**config.mk**
```make
export PLATFORM = asap7
export DESIGN_NAME = sdram_phase_cal
export DESIGN_NICKNAME = d
export VERILOG_FILES = /design/src/rtl/sdram_pkg.sv /design/src/rtl/sdram_phase_win.sv /design/src/rtl/sdram_phase_cal.sv
export SDC_FILE = /design/constraint.sdc
export NUM_CORES = 1
export LEC_CHECK = 0
export ABC_AREA = 1
export BUFFER_PORTS_ARGS = -buffer_cell BUFx2_ASAP7_75t_R
export CAP_MARGIN = 10
export CORE_ASPECT_RATIO = 0.7
export CORE_MARGIN = 1
export CORE_UTILIZATION = 45
export CORNER = BC
export DETAILED_ROUTE_END_ITERATION = 16
export PLACE_DENSITY = 0.62
export SLEW_MARGIN = 20
export SYNTH_ARGS = -nofsm -noshare
export SYNTH_HDL_FRONTEND = slang
export SYNTH_SLANG_ARGS = --single-unit
```
**constraint.sdc**
```tcl
# times in ps, capacitances in fF
create_clock -name sclk0 -period 605 [get_ports sclk0]
set_clock_uncertainty 5 [all_clocks]
set_input_delay 30.25 -clock sclk0 [delete_from_list [all_inputs] [get_ports sclk0]]
set_output_delay 30.25 -clock sclk0 [all_outputs]
set_load 0.5 [all_outputs]
```
**src/rtl/sdram_pkg.sv**
```systemverilog
// Shared constants for the SDRAM read-capture calibration logic:
// phase-detector command codes, detector status codes and sequencer states.
package sdram_pkg;

  localparam logic [3:0] CMD_CLR    = 4'h0;
  localparam logic [3:0] CMD_INC    = 4'h1;
  localparam logic [3:0] CMD_DEC    = 4'h2;
  localparam logic [3:0] CMD_DCMRST = 4'h3;
  localparam logic [3:0] CMD_INC90  = 4'h4;
  localparam logic [3:0] CMD_RST90  = 4'hC;

  localparam logic [1:0] PE_NODATA = 2'd0;
  localparam logic [1:0] PE_LATE   = 2'd1;
  localparam logic [1:0] PE_EARLY  = 2'd2;
  localparam logic [1:0] PE_OK     = 2'd3;

  typedef enum logic [3:0] {
    ST_IDLE,
    ST_R90,
    ST_RDCM,
    ST_SETTLE,
    ST_CLR,
    ST_REQ,
    ST_WAITD,
    ST_DLY,
    ST_SAMPLE,
    ST_EVAL,
    ST_CRST,
    ST_CWAIT,
    ST_CSTEP
  } state_e;

endpackage

```
**src/rtl/sdram_phase_win.sv**
```systemverilog
// Tracks runs of OK samples across one phase sweep and keeps the longest
// run seen so far (earliest run wins a tie).
module sdram_phase_win
  import sdram_pkg::*;
#(
  parameter int STEP_W = 8
) (
  input  logic              sclk0,
  input  logic              rst,
  input  logic              clr,
  input  logic              sample,
  input  logic              ok,
  input  logic [STEP_W-1:0] step,
  output logic              found,
  output logic [STEP_W-1:0] win_first,
  output logic [STEP_W-1:0] win_last
);

  logic              found_q, found_d;
  logic              in_run_q, in_run_d;
  logic [STEP_W-1:0] first_q, first_d;
  logic [STEP_W-1:0] last_q, last_d;
  logic [STEP_W-1:0] run_first_q, run_first_d;
  logic [STEP_W-1:0] run_start;
  logic [STEP_W-1:0] run_len;
  logic [STEP_W-1:0] best_len;

  always_ff @(posedge sclk0 or posedge rst) begin
    if (rst) begin
      found_q     <= 1'b0;
      in_run_q    <= 1'b0;
      first_q     <= '0;
      last_q      <= '0;
      run_first_q <= '0;
    end else begin
      found_q     <= found_d;
      in_run_q    <= in_run_d;
      first_q     <= first_d;
      last_q      <= last_d;
      run_first_q <= run_first_d;
    end
  end

  always_comb begin
    found_d     = found_q;
    in_run_d    = in_run_q;
    first_d     = first_q;
    last_d      = last_q;
    run_first_d = run_first_q;
    // Steps are sampled in order, so a run is contiguous exactly while every sample is OK.
    run_start   = in_run_q ? run_first_q : step;
    run_len     = step - run_start;
    best_len    = last_q - first_q;
    if (clr) begin
      found_d     = 1'b0;
      in_run_d    = 1'b0;
      first_d     = '0;
      last_d      = '0;
      run_first_d = '0;
    end else if (sample) begin
      if (ok) begin
        in_run_d    = 1'b1;
        run_first_d = run_start;
        if (!found_q || (run_len > best_len)) begin
          found_d = 1'b1;
          first_d = run_start;
          last_d  = step;
        end
      end else begin
        in_run_d = 1'b0;
      end
    end
  end

  assign found     = found_q;
  assign win_first = first_q;
  assign win_last  = last_q;

endmodule

```
**src/rtl/sdram_phase_cal.sv**
```systemverilog
// DQS read-capture calibration: sweeps the DCM fine phase per phase90 position,
// finds the widest OK window from the phase detector and re-centres the DCM in it.
module sdram_phase_cal
  import sdram_pkg::*;
#(
  parameter int STEP_W     = 8,
  parameter int MAX_STEPS  = 200,
  parameter int SETTLE     = 32,
  parameter int SAMPLE_DLY = 4,
  parameter int MAX_PH90   = 4
) (
  input  logic              sclk0,
  input  logic              rst,
  input  logic              start,
  output logic              busy,
  output logic              done,
  output logic              fail,
  output logic              pre_wcmd,
  output logic [3:0]        wd,
  input  logic [1:0]        ph_err,
  output logic              rd_req,
  input  logic              rd_ack,
  input  logic              rd_done,
  output logic [STEP_W-1:0] win_first,
  output logic [STEP_W-1:0] win_last,
  output logic [1:0]        ph90
);

  localparam int               CNT_W      = $clog2(SETTLE + SAMPLE_DLY + 1);
  localparam logic [STEP_W-1:0] LAST_STEP = STEP_W'(MAX_STEPS - 1);
  localparam logic [CNT_W-1:0]  SETTLE_END = CNT_W'(SETTLE - 1);
  localparam logic [CNT_W-1:0]  DLY_END    = CNT_W'(SAMPLE_DLY - 1);
  localparam logic [1:0]        LAST_PH90  = 2'(MAX_PH90 - 1);

  state_e            state_q, state_d;
  logic [CNT_W-1:0]  cnt_q, cnt_d;
  logic [STEP_W-1:0] step_q, step_d;
  logic [STEP_W-1:0] target_q, target_d;
  logic [1:0]        ph90_q, ph90_d;
  logic              done_q, done_d;
  logic              fail_q, fail_d;
  logic              win_clr, win_sample, found;
  logic [STEP_W:0]   win_sum;

  sdram_phase_win #(
    .STEP_W(STEP_W)
  ) u_win (
    .sclk0    (sclk0),
    .rst      (rst),
    .clr      (win_clr),
    .sample   (win_sample),
    .ok       (ph_err == PE_OK),
    .step     (step_q),
    .found    (found),
    .win_first(win_first),
    .win_last (win_last)
  );

  assign win_sum = {1'b0, win_first} + {1'b0, win_last};

  always_ff @(posedge sclk0 or posedge rst) begin
    if (rst) begin
      state_q  <= ST_IDLE;
      cnt_q    <= '0;
      step_q   <= '0;
      target_q <= '0;
      ph90_q   <= '0;
      done_q   <= 1'b0;
      fail_q   <= 1'b0;
    end else begin
      state_q  <= state_d;
      cnt_q    <= cnt_d;
      step_q   <= step_d;
      target_q <= target_d;
      ph90_q   <= ph90_d;
      done_q   <= done_d;
      fail_q   <= fail_d;
    end
  end

  always_comb begin
    state_d    = state_q;
    cnt_d      = '0;
    step_d     = step_q;
    target_d   = target_q;
    ph90_d     = ph90_q;
    done_d     = done_q;
    fail_d     = fail_q;
    pre_wcmd   = 1'b0;
    wd         = CMD_CLR;
    rd_req     = 1'b0;
    win_clr    = 1'b0;
    win_sample = 1'b0;
    case (state_q)
      ST_IDLE: begin
        if (start) begin
          done_d  = 1'b0;
          fail_d  = 1'b0;
          state_d = ST_R90;
        end
      end
      ST_R90: begin
        pre_wcmd = 1'b1;
        wd       = CMD_RST90;
        ph90_d   = '0;
        state_d  = ST_RDCM;
      end
      ST_RDCM: begin
        pre_wcmd = 1'b1;
        wd       = CMD_DCMRST;
        step_d   = '0;
        win_clr  = 1'b1;
        state_d  = ST_SETTLE;
      end
      ST_SETTLE: begin
        if (cnt_q == SETTLE_END) state_d = ST_CLR;
        else cnt_d = cnt_q + 1'b1;
      end
      ST_CLR: begin
        pre_wcmd = 1'b1;
        wd       = CMD_CLR;
        state_d  = ST_REQ;
      end
      ST_REQ: begin
        rd_req = 1'b1;
        // A done arriving with the ack means the burst already returned.
        if (rd_ack) state_d = rd_done ? ST_DLY : ST_WAITD;
      end
      ST_WAITD: begin
        if (rd_done) state_d = ST_DLY;
      end
      ST_DLY: begin
        if (cnt_q == DLY_END) state_d = ST_SAMPLE;
        else cnt_d = cnt_q + 1'b1;
      end
      ST_SAMPLE: begin
        win_sample = 1'b1;
        if (step_q == LAST_STEP) begin
          state_d = ST_EVAL;
        end else begin
          pre_wcmd = 1'b1;
          wd       = CMD_INC;
          step_d   = step_q + 1'b1;
          state_d  = ST_SETTLE;
        end
      end
      ST_EVAL: begin
        if (found) begin
          target_d = win_sum[STEP_W:1];
          state_d  = ST_CRST;
        end else if (ph90_q == LAST_PH90) begin
          fail_d  = 1'b1;
          state_d = ST_IDLE;
        end else begin
          pre_wcmd = 1'b1;
          wd       = CMD_INC90;
          ph90_d   = ph90_q + 1'b1;
          state_d  = ST_RDCM;
        end
      end
      ST_CRST: begin
        pre_wcmd = 1'b1;
        wd       = CMD_DCMRST;
        step_d   = '0;  // step counter reused as the centring increment count
        state_d  = ST_CWAIT;
      end
      ST_CWAIT: begin
        if (cnt_q == SETTLE_END) state_d = ST_CSTEP;
        else cnt_d = cnt_q + 1'b1;
      end
      ST_CSTEP: begin
        if (step_q < target_q) begin
          pre_wcmd = 1'b1;
          wd       = CMD_INC;
          step_d   = step_q + 1'b1;
          state_d  = ST_CWAIT;
        end else begin
          done_d  = 1'b1;
          state_d = ST_IDLE;
        end
      end
      default: state_d = ST_IDLE;
    endcase
  end

  assign busy = (state_q != ST_IDLE);
  assign done = done_q;
  assign fail = fail_q;
  assign ph90 = ph90_q;

endmodule

```
==> flow_summary.json, run 1 <==
{
  "first_pass_iters": 2,
  "cts_setup_buffers": 0,
  "route.detailed.drc": 0,
  "ant_nets": 0,
  "yosysUniqueCellTypes": 41,
  "max_freq_mhz": 2419,
  "die_w_um": 16.57,
  "fin_cells": 692,
  "clk_pin_slew_ps": 26,
  "final_nets": 635,
  "cts_tree": "done",
  "vdd_drop_max_uv": 3949,
  "crit_arrival_ps": 444,
  "grt.total_usage_pct": 8.575,
  "grt_max_degree": 57,
  "grt_pass1_vias": 4257,
  "gp_congestion": 0.5614,
  "cts-root-buf": "BUFx4",
  "synth-seq-cells": 56,
  "drive_above_1_share_pct": 17.64,
  "status": "complete, no violations",
  "path_max_fanout": 17,
  "cp-end-kind": "flop",
  "grt_overflow": 0,
  "startpoint": "u_win.win_last[0]",
  "layout_common_cells": "INVx1, NOR2x1, NAND2x1",
  "r2r_cells": 14,
  "crit_path_start_kind": "flop",
  "syn_to_final_growth_pct": 9.179,
  "die_y_um": 12.20,
  "drv_slew": 0,
  "syn_inst": 539,
  "yosysWarnings": 1,
  "cts_sinks": 56,
  "reg2reg_slack_ps": 192,
  "vias_per_cell": 6.790,
  "synth_top_area_share_pct": 31.74,
  "fin_setup_tns_ps": 0,
  "power.density_nw_per_um2": 14450,
  "die_area_um2": 202.1,
  "slew_headroom_pct": 52.15,
  "dpl_cell_area_um2": 72.19,
  "initial_core_util_pct": 46.09,
  "grt_pass1_wl_mm": 2.216,
  "finalWirelength_mm": 1.391,
  "setup_viol_count_final": 0,
  "syn-cell-area_um2": 66.88,
  "cts_buffers": 5,
  "io_pins": 34,
  "antenna_cells": 0,
  "drt-wirelength-per-cell_um": 2.010,
  "fin_crit_ps": 413.4,
  "crit_type": "reg -> reg",
  "portBuffers": 33,
  "r2r_end": "u_win.win_last[5]",
  "drt_iter0_markers": 109,
  "hp-class": "in -> async",
  "clk_path_buf_depth": 2,
  "p_leak_uw": 0.03885,
  "min_period_over_period_pct": 68.34,
  "nFillCells": 806,
  "clk_latency_ps": 48,
  "finalHoldViolCount": 0,
  "synthTopCellsByArea": "DFFASRHQNx1, NOR2x1, NAND2x1, OAI21x1, INVx1",
  "hpwl_mm": 1.107,
  "cts.repair.resized": 0,
  "timing.rr.start": "u_win.win_last[0]",
  "rows": 37,
  "max_slew.worst_pin.slew_ps": 153.1,
  "final_area_um2": 73.02,
  "layout_commonest_cell": "INVx1",
  "syn_area_per_cell_um2": 0.1241,
  "rsz0062_at_grt": "no",
  "netlist.top_cell.by_area": "DFFASRHQNx1",
  "maxCapViolCount": 0,
  "dp.cells": 683,
  "coreArea_um2": 145.1,
  "via_count": 4699,
  "required_ps": 636,
  "seq_area_frac_synth_pct": 31.74,
  "htreeDepth": 2
}
==> state kept, by name (all words and copies together) (netlist names), 2 cells and up <==
name	cells
step_q	8
u_win.win_first	8
ph90	2
u_win.win_last	8
cnt_q	6
target_q	8
u_win.run_first_q	8
state_q	4
==> metal layers <==
layer  routed length (um)  track usage [%]
M2                    621            23.09
M3                    605            15.17
M4                    138            2.310
M5                     24            1.529
M6                      0                0
M7                      0                0
==> cells by family after synthesis <==
kind of cell	synth area share, %
and+or+nand+nor	28.52
AOI/OAI and AO/OA	22.50
other	0.06540
buffers and inverters	9.505
adders and majority gates	3.554
DFF	31.74
xor gates and xnor gates	4.120
==> synth_stat cells, drive strengths merged <==
master / number
OAI21: 41
OR2: 1
AOI22: 4
BUF: 20
AOI21: 28
AND4: 3
INV: 99
XNOR2: 6
DFFASRHQN: 56
OA21: 7
NAND2: 61
AND2: 19
FA: 11
AND3: 20
NOR2: 66
NOR3: 6
OA22: 1
MAJ: 1
NAND3: 13
AO21: 44
AND5: 1
AOI211: 2
OR3: 3
AO22: 5
XOR2: 11
AO32: 1
OR5: 3
OA211: 5
TIEHI: 1
==> through the flow <==
step,utilization [%],total power [uW],hold slack [ps],worst slack (ps)
CTS,50.32,1059,9.724,194.8
finish,50.32,1055,3.862,191.6
global placement,49.74,982.5,33.03,206.5
global route,50.32,1105,7.785,174.6
floorplan,-,898.7,31.92,247.6
detailed placement,49.74,988.2,33.15,197.6
==> power breakdown <==
group	switching, uW	leakage (uW)	internal, uW
registers	63.4	0.00581	166
clock network	48.2	0.000554	24.5
logic	455	0.0325	298
==> repair_timing <==
action | 4_1_cts | 5_1_grt
hold buffers | 1 | 0
endpoints found under the setup margin | 0 | 0
hold endpoints to repair | 2 | 0
==> worst max path at each step <==
stage | cells after the start | end
after floorplan | 16 | u_win.win_first[3]
after global placement | 14 | u_win.win_last[4]
after detailed placement | 14 | u_win.win_last[4]
after CTS | 14 | u_win.win_first[7]
after global routing | 14 | u_win.win_last[3]
final | 14 | u_win.win_last[5]
==> final cells by class <==
class	count	area [um^2]	area share [%]
inverters	99	4.520	6.190
flip-flops and latches	56	21.23	29.07
clock buffers	6	0.5832	0.7987
well taps	74	2.158	2.955
multi-input cells	363	39.25	53.75
tie cells	56	2.449	3.355
clock inverters	2	0.1750	0.2396
repair buffers	36	2.654	3.634
==> critical path: stages (launching register included) <==
cell	delay (ps)
DFFASRHQNx1	54
INVx1	20
NOR2x1	13
FAx1	18
INVx1	12
FAx1	30
FAx1	81
INVx1	25
AOI21x1	15
OAI21x1	9
AOI21x1	11
AOI21x1	9
OAI21x1	63
NAND3x1	15
NAND2x1	12
Note: power is estimated with default switching activity, not from simulation.
==> run 2: changes to the inputs <==
--- a/config.mk
+++ b/config.mk
@@ -13,7 +13,7 @@
 export CORE_UTILIZATION = 45
 export CORNER = BC
 export DETAILED_ROUTE_END_ITERATION = 16
-export PLACE_DENSITY = 0.62
+export PLACE_DENSITY = 0.65
 export SLEW_MARGIN = 20
 export SYNTH_ARGS = -nofsm -noshare
 export SYNTH_HDL_FRONTEND = slang
==> constraint.sdc (replaced) <==
# times in ps, capacitances in fF
create_clock -name sclk0 -period 370 [get_ports sclk0]
set_clock_uncertainty 5 [all_clocks]
set_input_delay 18.5 -clock sclk0 [delete_from_list [all_inputs] [get_ports sclk0]]
set_output_delay 18.5 -clock sclk0 [all_outputs]
set_load 0.5 [all_outputs]
==> run 2 against run 1 <==
The flow now finishes with violations (hold timing). Global-route usage rose by 0.13 points. Routed wire length rose by 0.43%. Total power rose by 67%. Final cell count rose by 2.3%. Utilization rose by 1.1 points. Sequential power rose by 53%. Hold slack got worse by 5.4 ps. Combinational power rose by 71%. Worst setup slack got worse by 170 ps. Critical path depth rose by 4. Critical path type unchanged. Highest routed layer unchanged.
==> flow_summary.json, run 2 (synthesis gave the netlist of run 1 again) <==
{
  "grt_use_m3_pct": 15.43,
  "hpwl_mm": 1.113,
  "grt_max_degree": 57,
  "grt.total_usage_pct": 8.706,
  "finalWirelength_mm": 1.397,
  "critical_path.endpoint": "u_win.win_last[3]",
  "crit_arrival_ps": 381,
  "maxCapViolCount": 0,
  "gp_congestion": 0.5797,
  "holdWs_ps": -1.572,
  "grt-busiest-layer": "M2",
  "syn_to_final_growth_pct": 11.49,
  "final_core_util_pct": 51.38,
  "coreArea_um2": 145.1,
  "fin_cells": 708,
  "grtUsagem4_pct": 2.024,
  "vias_per_cell": 6.760,
  "portBuffers": 33,
  "p_leak_uw": 0.04092,
  "drt_iter0_markers": 75,
  "r2r_cells": 18,
  "initial_core_util_pct": 46.09,
  "slew_headroom_pct": 54.63,
  "drive_above_1_share_pct": 19.72,
  "drv_slew": 0,
  "cp-end-kind": "flop",
  "required_ps": 401,
  "ant_nets": 0,
  "route.detailed.drc": 0,
  "die_area_um2": 202.1,
  "reg2reg_slack_ps": 19,
  "timing.rr.start": "u_win.win_last[0]",
  "hp-class": "in -> async",
  "htreeDepth": 2,
  "grt_pass1_wl_mm": 2.275,
  "max_freq_mhz": 2852,
  "drt-wirelength-per-cell_um": 1.973,
  "via_count": 4786,
  "max_slew.worst_pin.slew_ps": 145.2,
  "path_max_fanout": 8,
  "crit_type": "reg -> reg",
  "status": "finished with violations",
  "multiInputGateArea_um2": 39.25,
  "cts_sinks": 56,
  "fin_crit_ps": 350.6,
  "first_pass_iters": 3,
  "nFillCells": 817,
  "cts_tree": "done",
  "grt_overflow": 0,
  "die_y_um": 12.20,
  "power.density_nw_per_um2": 23610,
  "seqCellArea_um2": 21.23,
  "grt_pass1_vias": 4351,
  "p_total_uw": 1760,
  "layout_commonest_cell": "INVx1",
  "cts-root-buf": "BUFx4",
  "finalHoldViolCount": 8,
  "antenna_cells": 0,
  "io_pins": 34,
  "crit_path_start_kind": "flop",
  "cts_buffers": 5,
  "startpoint": "u_win.win_last[0]",
  "min_period_over_period_pct": 94.77,
  "setup_viol_count_final": 0,
  "rsz0062_at_grt": "no",
  "layout_common_cells": "INVx1, NOR2x1, NAND2x1",
  "clk_path_buf_depth": 2,
  "rows": 37,
  "clk_latency_ps": 46,
  "vdd_drop_max_uv": 6724,
  "r2r_end": "u_win.win_last[3]",
  "use_m2_pct": 23.78,
  "final_nets": 652,
  "die_w_um": 16.57,
  "violations": "hold timing",
  "clk_pin_slew_ps": 24,
  "dp.cells": 697,
  "fin_setup_tns_ps": 0
}
[run 2: changes by cell type in the layout (fill, tap and decap cells not counted), sizes merged]
cell  previous run  this run
BUF             42        59
INV            101       100
[run 2: report_power, final]
group          internal (uW)  switching, uW  leakage [uW]  total (uW)
Combinational            521            765        0.0345        1290
Sequential               271           79.7       0.00581         351
Clock                   47.4           76.6      0.000614         124
Total                    839            921        0.0409        1760
[run 2: worst min-delay path by stage]
stage / start / to / slack, ps / cells after the start
2_1_floorplan: start / fail / 24 / 2
3_3_place_gp: u_win.win_first[1] / u_win.win_first[1] / 33 / 1
3_5_place_dp: u_win.win_first[1] / u_win.win_first[1] / 34 / 1
4_1_cts: rst / target_q[7] / 4 / 3
5_1_grt: rst / target_q[0] / 1 / 3
6_report: rst / target_q[7] / -2 / 3
[run 2: stage by stage]
stage / cell area, um^2 / setup slack [ps]
global placement: 73.47 / 21.03
CTS: 74.47 / 12.74
floorplan: 69.28 / 12.61
finish: 74.56 / 19.36
detailed placement: 73.47 / 15.22
global route: 74.56 / 4.938
[run 2: area by class of cell]
class	count	area share, %
inverters	99	6.062
well taps	74	2.894
tie cells	56	3.285
clock inverters	1	0.1369
flip-flops and latches	56	28.47
multi-input cells	363	52.64
repair buffers	53	5.592
clock buffers	6	0.9190
[run 2: layer usage]
layer | up-vias | routed length (um)
M1 | 1821 | -
M2 | 2670 | 613
M3 | 269 | 619
M4 | 26 | 140
M5 | 0 | 23
M6 | 0 | 0
M7 | - | 0
[run 2: critical path, cell delays in order (launching register included)]
cell and delay, ps:
DFFASRHQNx1 47, INVx1 18, NOR2x1 13, FAx1 18
INVx1 13, FAx1 30, FAx1 21, INVx1 16
NAND2x1 9, AOI22x1 12, XNOR2x2 29, INVx1 11
NOR2x1 11, NOR2x1 10, OAI21x1 9, AOI21x1 16
BUFx3 24, OAI21x1 10, NAND2x1 12
[run 2: timing repair]
action / in CTS / in global routing
setup buffers: 0 / 1
hold buffers: 3 / 0
setup endpoints to repair: 0 / 7
gates resized for setup: 0 / 0
endpoints found under the hold margin: 3 / 0
==> run 3: changes to the inputs <==
--- a/config.mk
+++ b/config.mk
@@ -5,7 +5,6 @@
 export SDC_FILE = /design/constraint.sdc
 export NUM_CORES = 1
 export LEC_CHECK = 0
-export ABC_AREA = 1
 export BUFFER_PORTS_ARGS = -buffer_cell BUFx2_ASAP7_75t_R
 export CAP_MARGIN = 10
 export CORE_ASPECT_RATIO = 0.7
==> run 3 against run 2 <==
The run now ends clean. Sequential share of layout area is 2.5 points higher. Non-clock buffer count is 15 higher. Routed wire length is 14% lower. Utilization is 1.5 points higher. Hold slack better by 4.1 ps. Worst setup slack worse by 11 ps. Combinational power is 12% lower. Critical path type unchanged. Register-to-register slack worse by 11 ps. Critical path depth is 3 lower. Synthesized cell count is 21% lower.
==> flow_summary.json, run 3 <==
{
  "status": "complete, no violations",
  "dp.cells": 583,
  "hp-class": "in -> reg",
  "p_leak_uw": 0.03877,
  "reg2reg_slack_ps": 9,
  "power.density_nw_per_um2": 24180,
  "cts-root-buf": "BUFx4",
  "cts_sinks": 56,
  "grt_max_degree": 57,
  "clk_latency_ps": 48,
  "drv_slew": 0,
  "ant_nets": 0,
  "grt_pass1_wl_mm": 1.940,
  "vdd_drop_max_uv": 5256,
  "drt-wirelength-per-cell_um": 1.990,
  "syn_area_per_cell_um2": 0.1399,
  "seq_area_frac_synth_pct": 35.54,
  "multiInputGateArea_um2": 33.04,
  "grt_overflow": 0,
  "drive_above_1_share_pct": 36.26,
  "async_reset_ff_share_pct": 100.0,
  "synth_commonest_cells": "INVx1, DFFASRHQNx1, OAI22x1",
  "synth_top_area_share_pct": 35.54,
  "cts_tree": "done",
  "ys_dominant_reg_cell": "DFFASRHQNx1",
  "route.detailed.drc": 0,
  "coreArea_um2": 129.6,
  "crit_arrival_ps": 389,
  "grt_pass1_vias": 3828,
  "cts_buffers": 5,
  "syn_inst": 427,
  "fin_crit_ps": 361.4,
  "die_y_um": 11.64,
  "synth-seq-cells": 56,
  "drt_iter0_markers": 103,
  "max_slew.worst_pin.slew_ps": 137.0,
  "yosysWarnings": 1,
  "clk_path_buf_depth": 2,
  "maxCapViolCount": 0,
  "finalHoldViolCount": 0,
  "synthTopCellsByArea": "DFFASRHQNx1, OAI22x1, INVx1, OA21x2, AND2x2",
  "io_pins": 34,
  "max_freq_mhz": 2767,
  "syn_to_final_growth_pct": 14.79,
  "crit_type": "reg -> reg",
  "required_ps": 397,
  "crit_path_start_kind": "flop",
  "portBuffers": 33,
  "syn-cell-area_um2": 59.73,
  "fin_setup_tns_ps": 0,
  "synth_most_common_cell": "INVx1",
  "slew_headroom_pct": 57.18,
  "layout_common_cells": "INVx1, DFFASRHQNx1, TIEHIx1",
  "rows": 35,
  "setup_viol_count_final": 0,
  "die_area_um2": 183.5,
  "initial_core_util_pct": 46.09,
  "yosysUniqueCellTypes": 49,
  "final_nets": 552,
  "netlist.top_cell.by_area": "DFFASRHQNx1",
  "hpwl_um": 950.7,
  "path_max_fanout": 8,
  "finalWirelength_mm": 1.204,
  "clk_pin_slew_ps": 25,
  "rsz0062_at_grt": "yes",
  "seqCellArea_um2": 21.23,
  "nFillCells": 684,
  "fin_cells": 605,
  "gp_congestion": 0.5754,
  "antenna_cells": 0,
  "htreeDepth": 2,
  "r2r_cells": 15,
  "via_count": 4369,
  "first_pass_iters": 4,
  "die_w_um": 15.77,
  "cp-end-kind": "flop",
  "whs_path_depth": 3,
  "vias_per_cell": 7.221,
  "grt.total_usage_pct": 8.147,
  "min_period_over_period_pct": 97.67
}
==> run 3: cell count changes after synthesis, sizes merged, moves of 17 or more <==
cell,change
OAI21,-33
AOI21,-20
OA21,+17
OAI22,+28
AO21,-24
NOR2,-55
NAND2,-39
INV,-32
==> run 3: per-layer routing <==
layer,global-route usage [%],wire length (um)
M4,1.685,108
M6,0,0
M5,1.376,25
M3,14.35,536
M7,0,0
M2,22.68,533
==> run 3: worst paths after layout <==
path                                   endpoint               start
min                        u_win.run_first_q[1]           ph_err[1]
max reg2reg                  u_win.win_first[7]  u_win.win_first[0]
min reg2reg                                fail                fail
max                          u_win.win_first[7]  u_win.win_first[0]
max in group asynchronous  u_win.run_first_q[1]                 rst
min in group asynchronous               ph90[1]                 rst
==> run 3: final cells by class <==
type	count	area share (%)
clock buffer	6	1.084
clock inverter	2	0.2977
inverter	67	4.657
multi-input combinational	280	48.18
sequential	56	30.96
tap	70	2.977
tie	56	3.572
timing repair buffer	68	8.271
==> run 3: power breakdown <==
group,internal [uW],total (uW),switching (uW),leakage [uW]
Sequential,295,391,96.1,0.00590
Combinational,601,1130,534,0.0321
Clock,55.7,133,77.6,0.000772
Total,951,1660,707,0.0388
==> run 3: critical path, stage by stage, from the launching register on <==
cell	delay, ps
DFFASRHQNx1	46
INVx1	10
AND2x2	17
FAx1	15
INVx1	14
FAx1	29
FAx1	25
MAJx2	26
MAJx2	22
XOR2x2	26
AND4x1	19
AO221x1	16
AOI211x1	12
OR3x1	30
BUFx6f	20
OAI22x1	12
==> run 3: kinds of logic after synthesis <==
kind of cell    count (synthesis)  share of synthesized area [%]
xor+xnor                       23                          6.248
buf+inv                        90                          9.177
compound gates                120                          24.46
flops                          56                          35.54
simple gates                  118                          18.99
fa+ha+maj                      19                          5.516
other cells                     1                        0.07322
==> run 3: per-stage QoR <==
step                      setup WS (ps)  util (%)  hold WS (ps)  area, um^2  power [uW]
after detailed placement          5.862     51.15         32.87       66.30        1470
after CTS                         2.335     52.16         1.315       67.61        1603
final                             8.634     52.90         2.551       68.57        1658
after floorplan                  -15.10         -         15.47       62.34        1330
after global placement            13.22     51.15         31.95       66.30        1459
after global routing             -2.261     52.90         2.665       68.57        1720
==> run 3: timing repair <==
action / in CTS / in global routing
setup buffers: 0 / 8
hold buffers: 5 / 1
hold endpoints to repair: 6 / 6
resized for setup: 0 / 1
endpoints found under the setup margin: 0 / 17
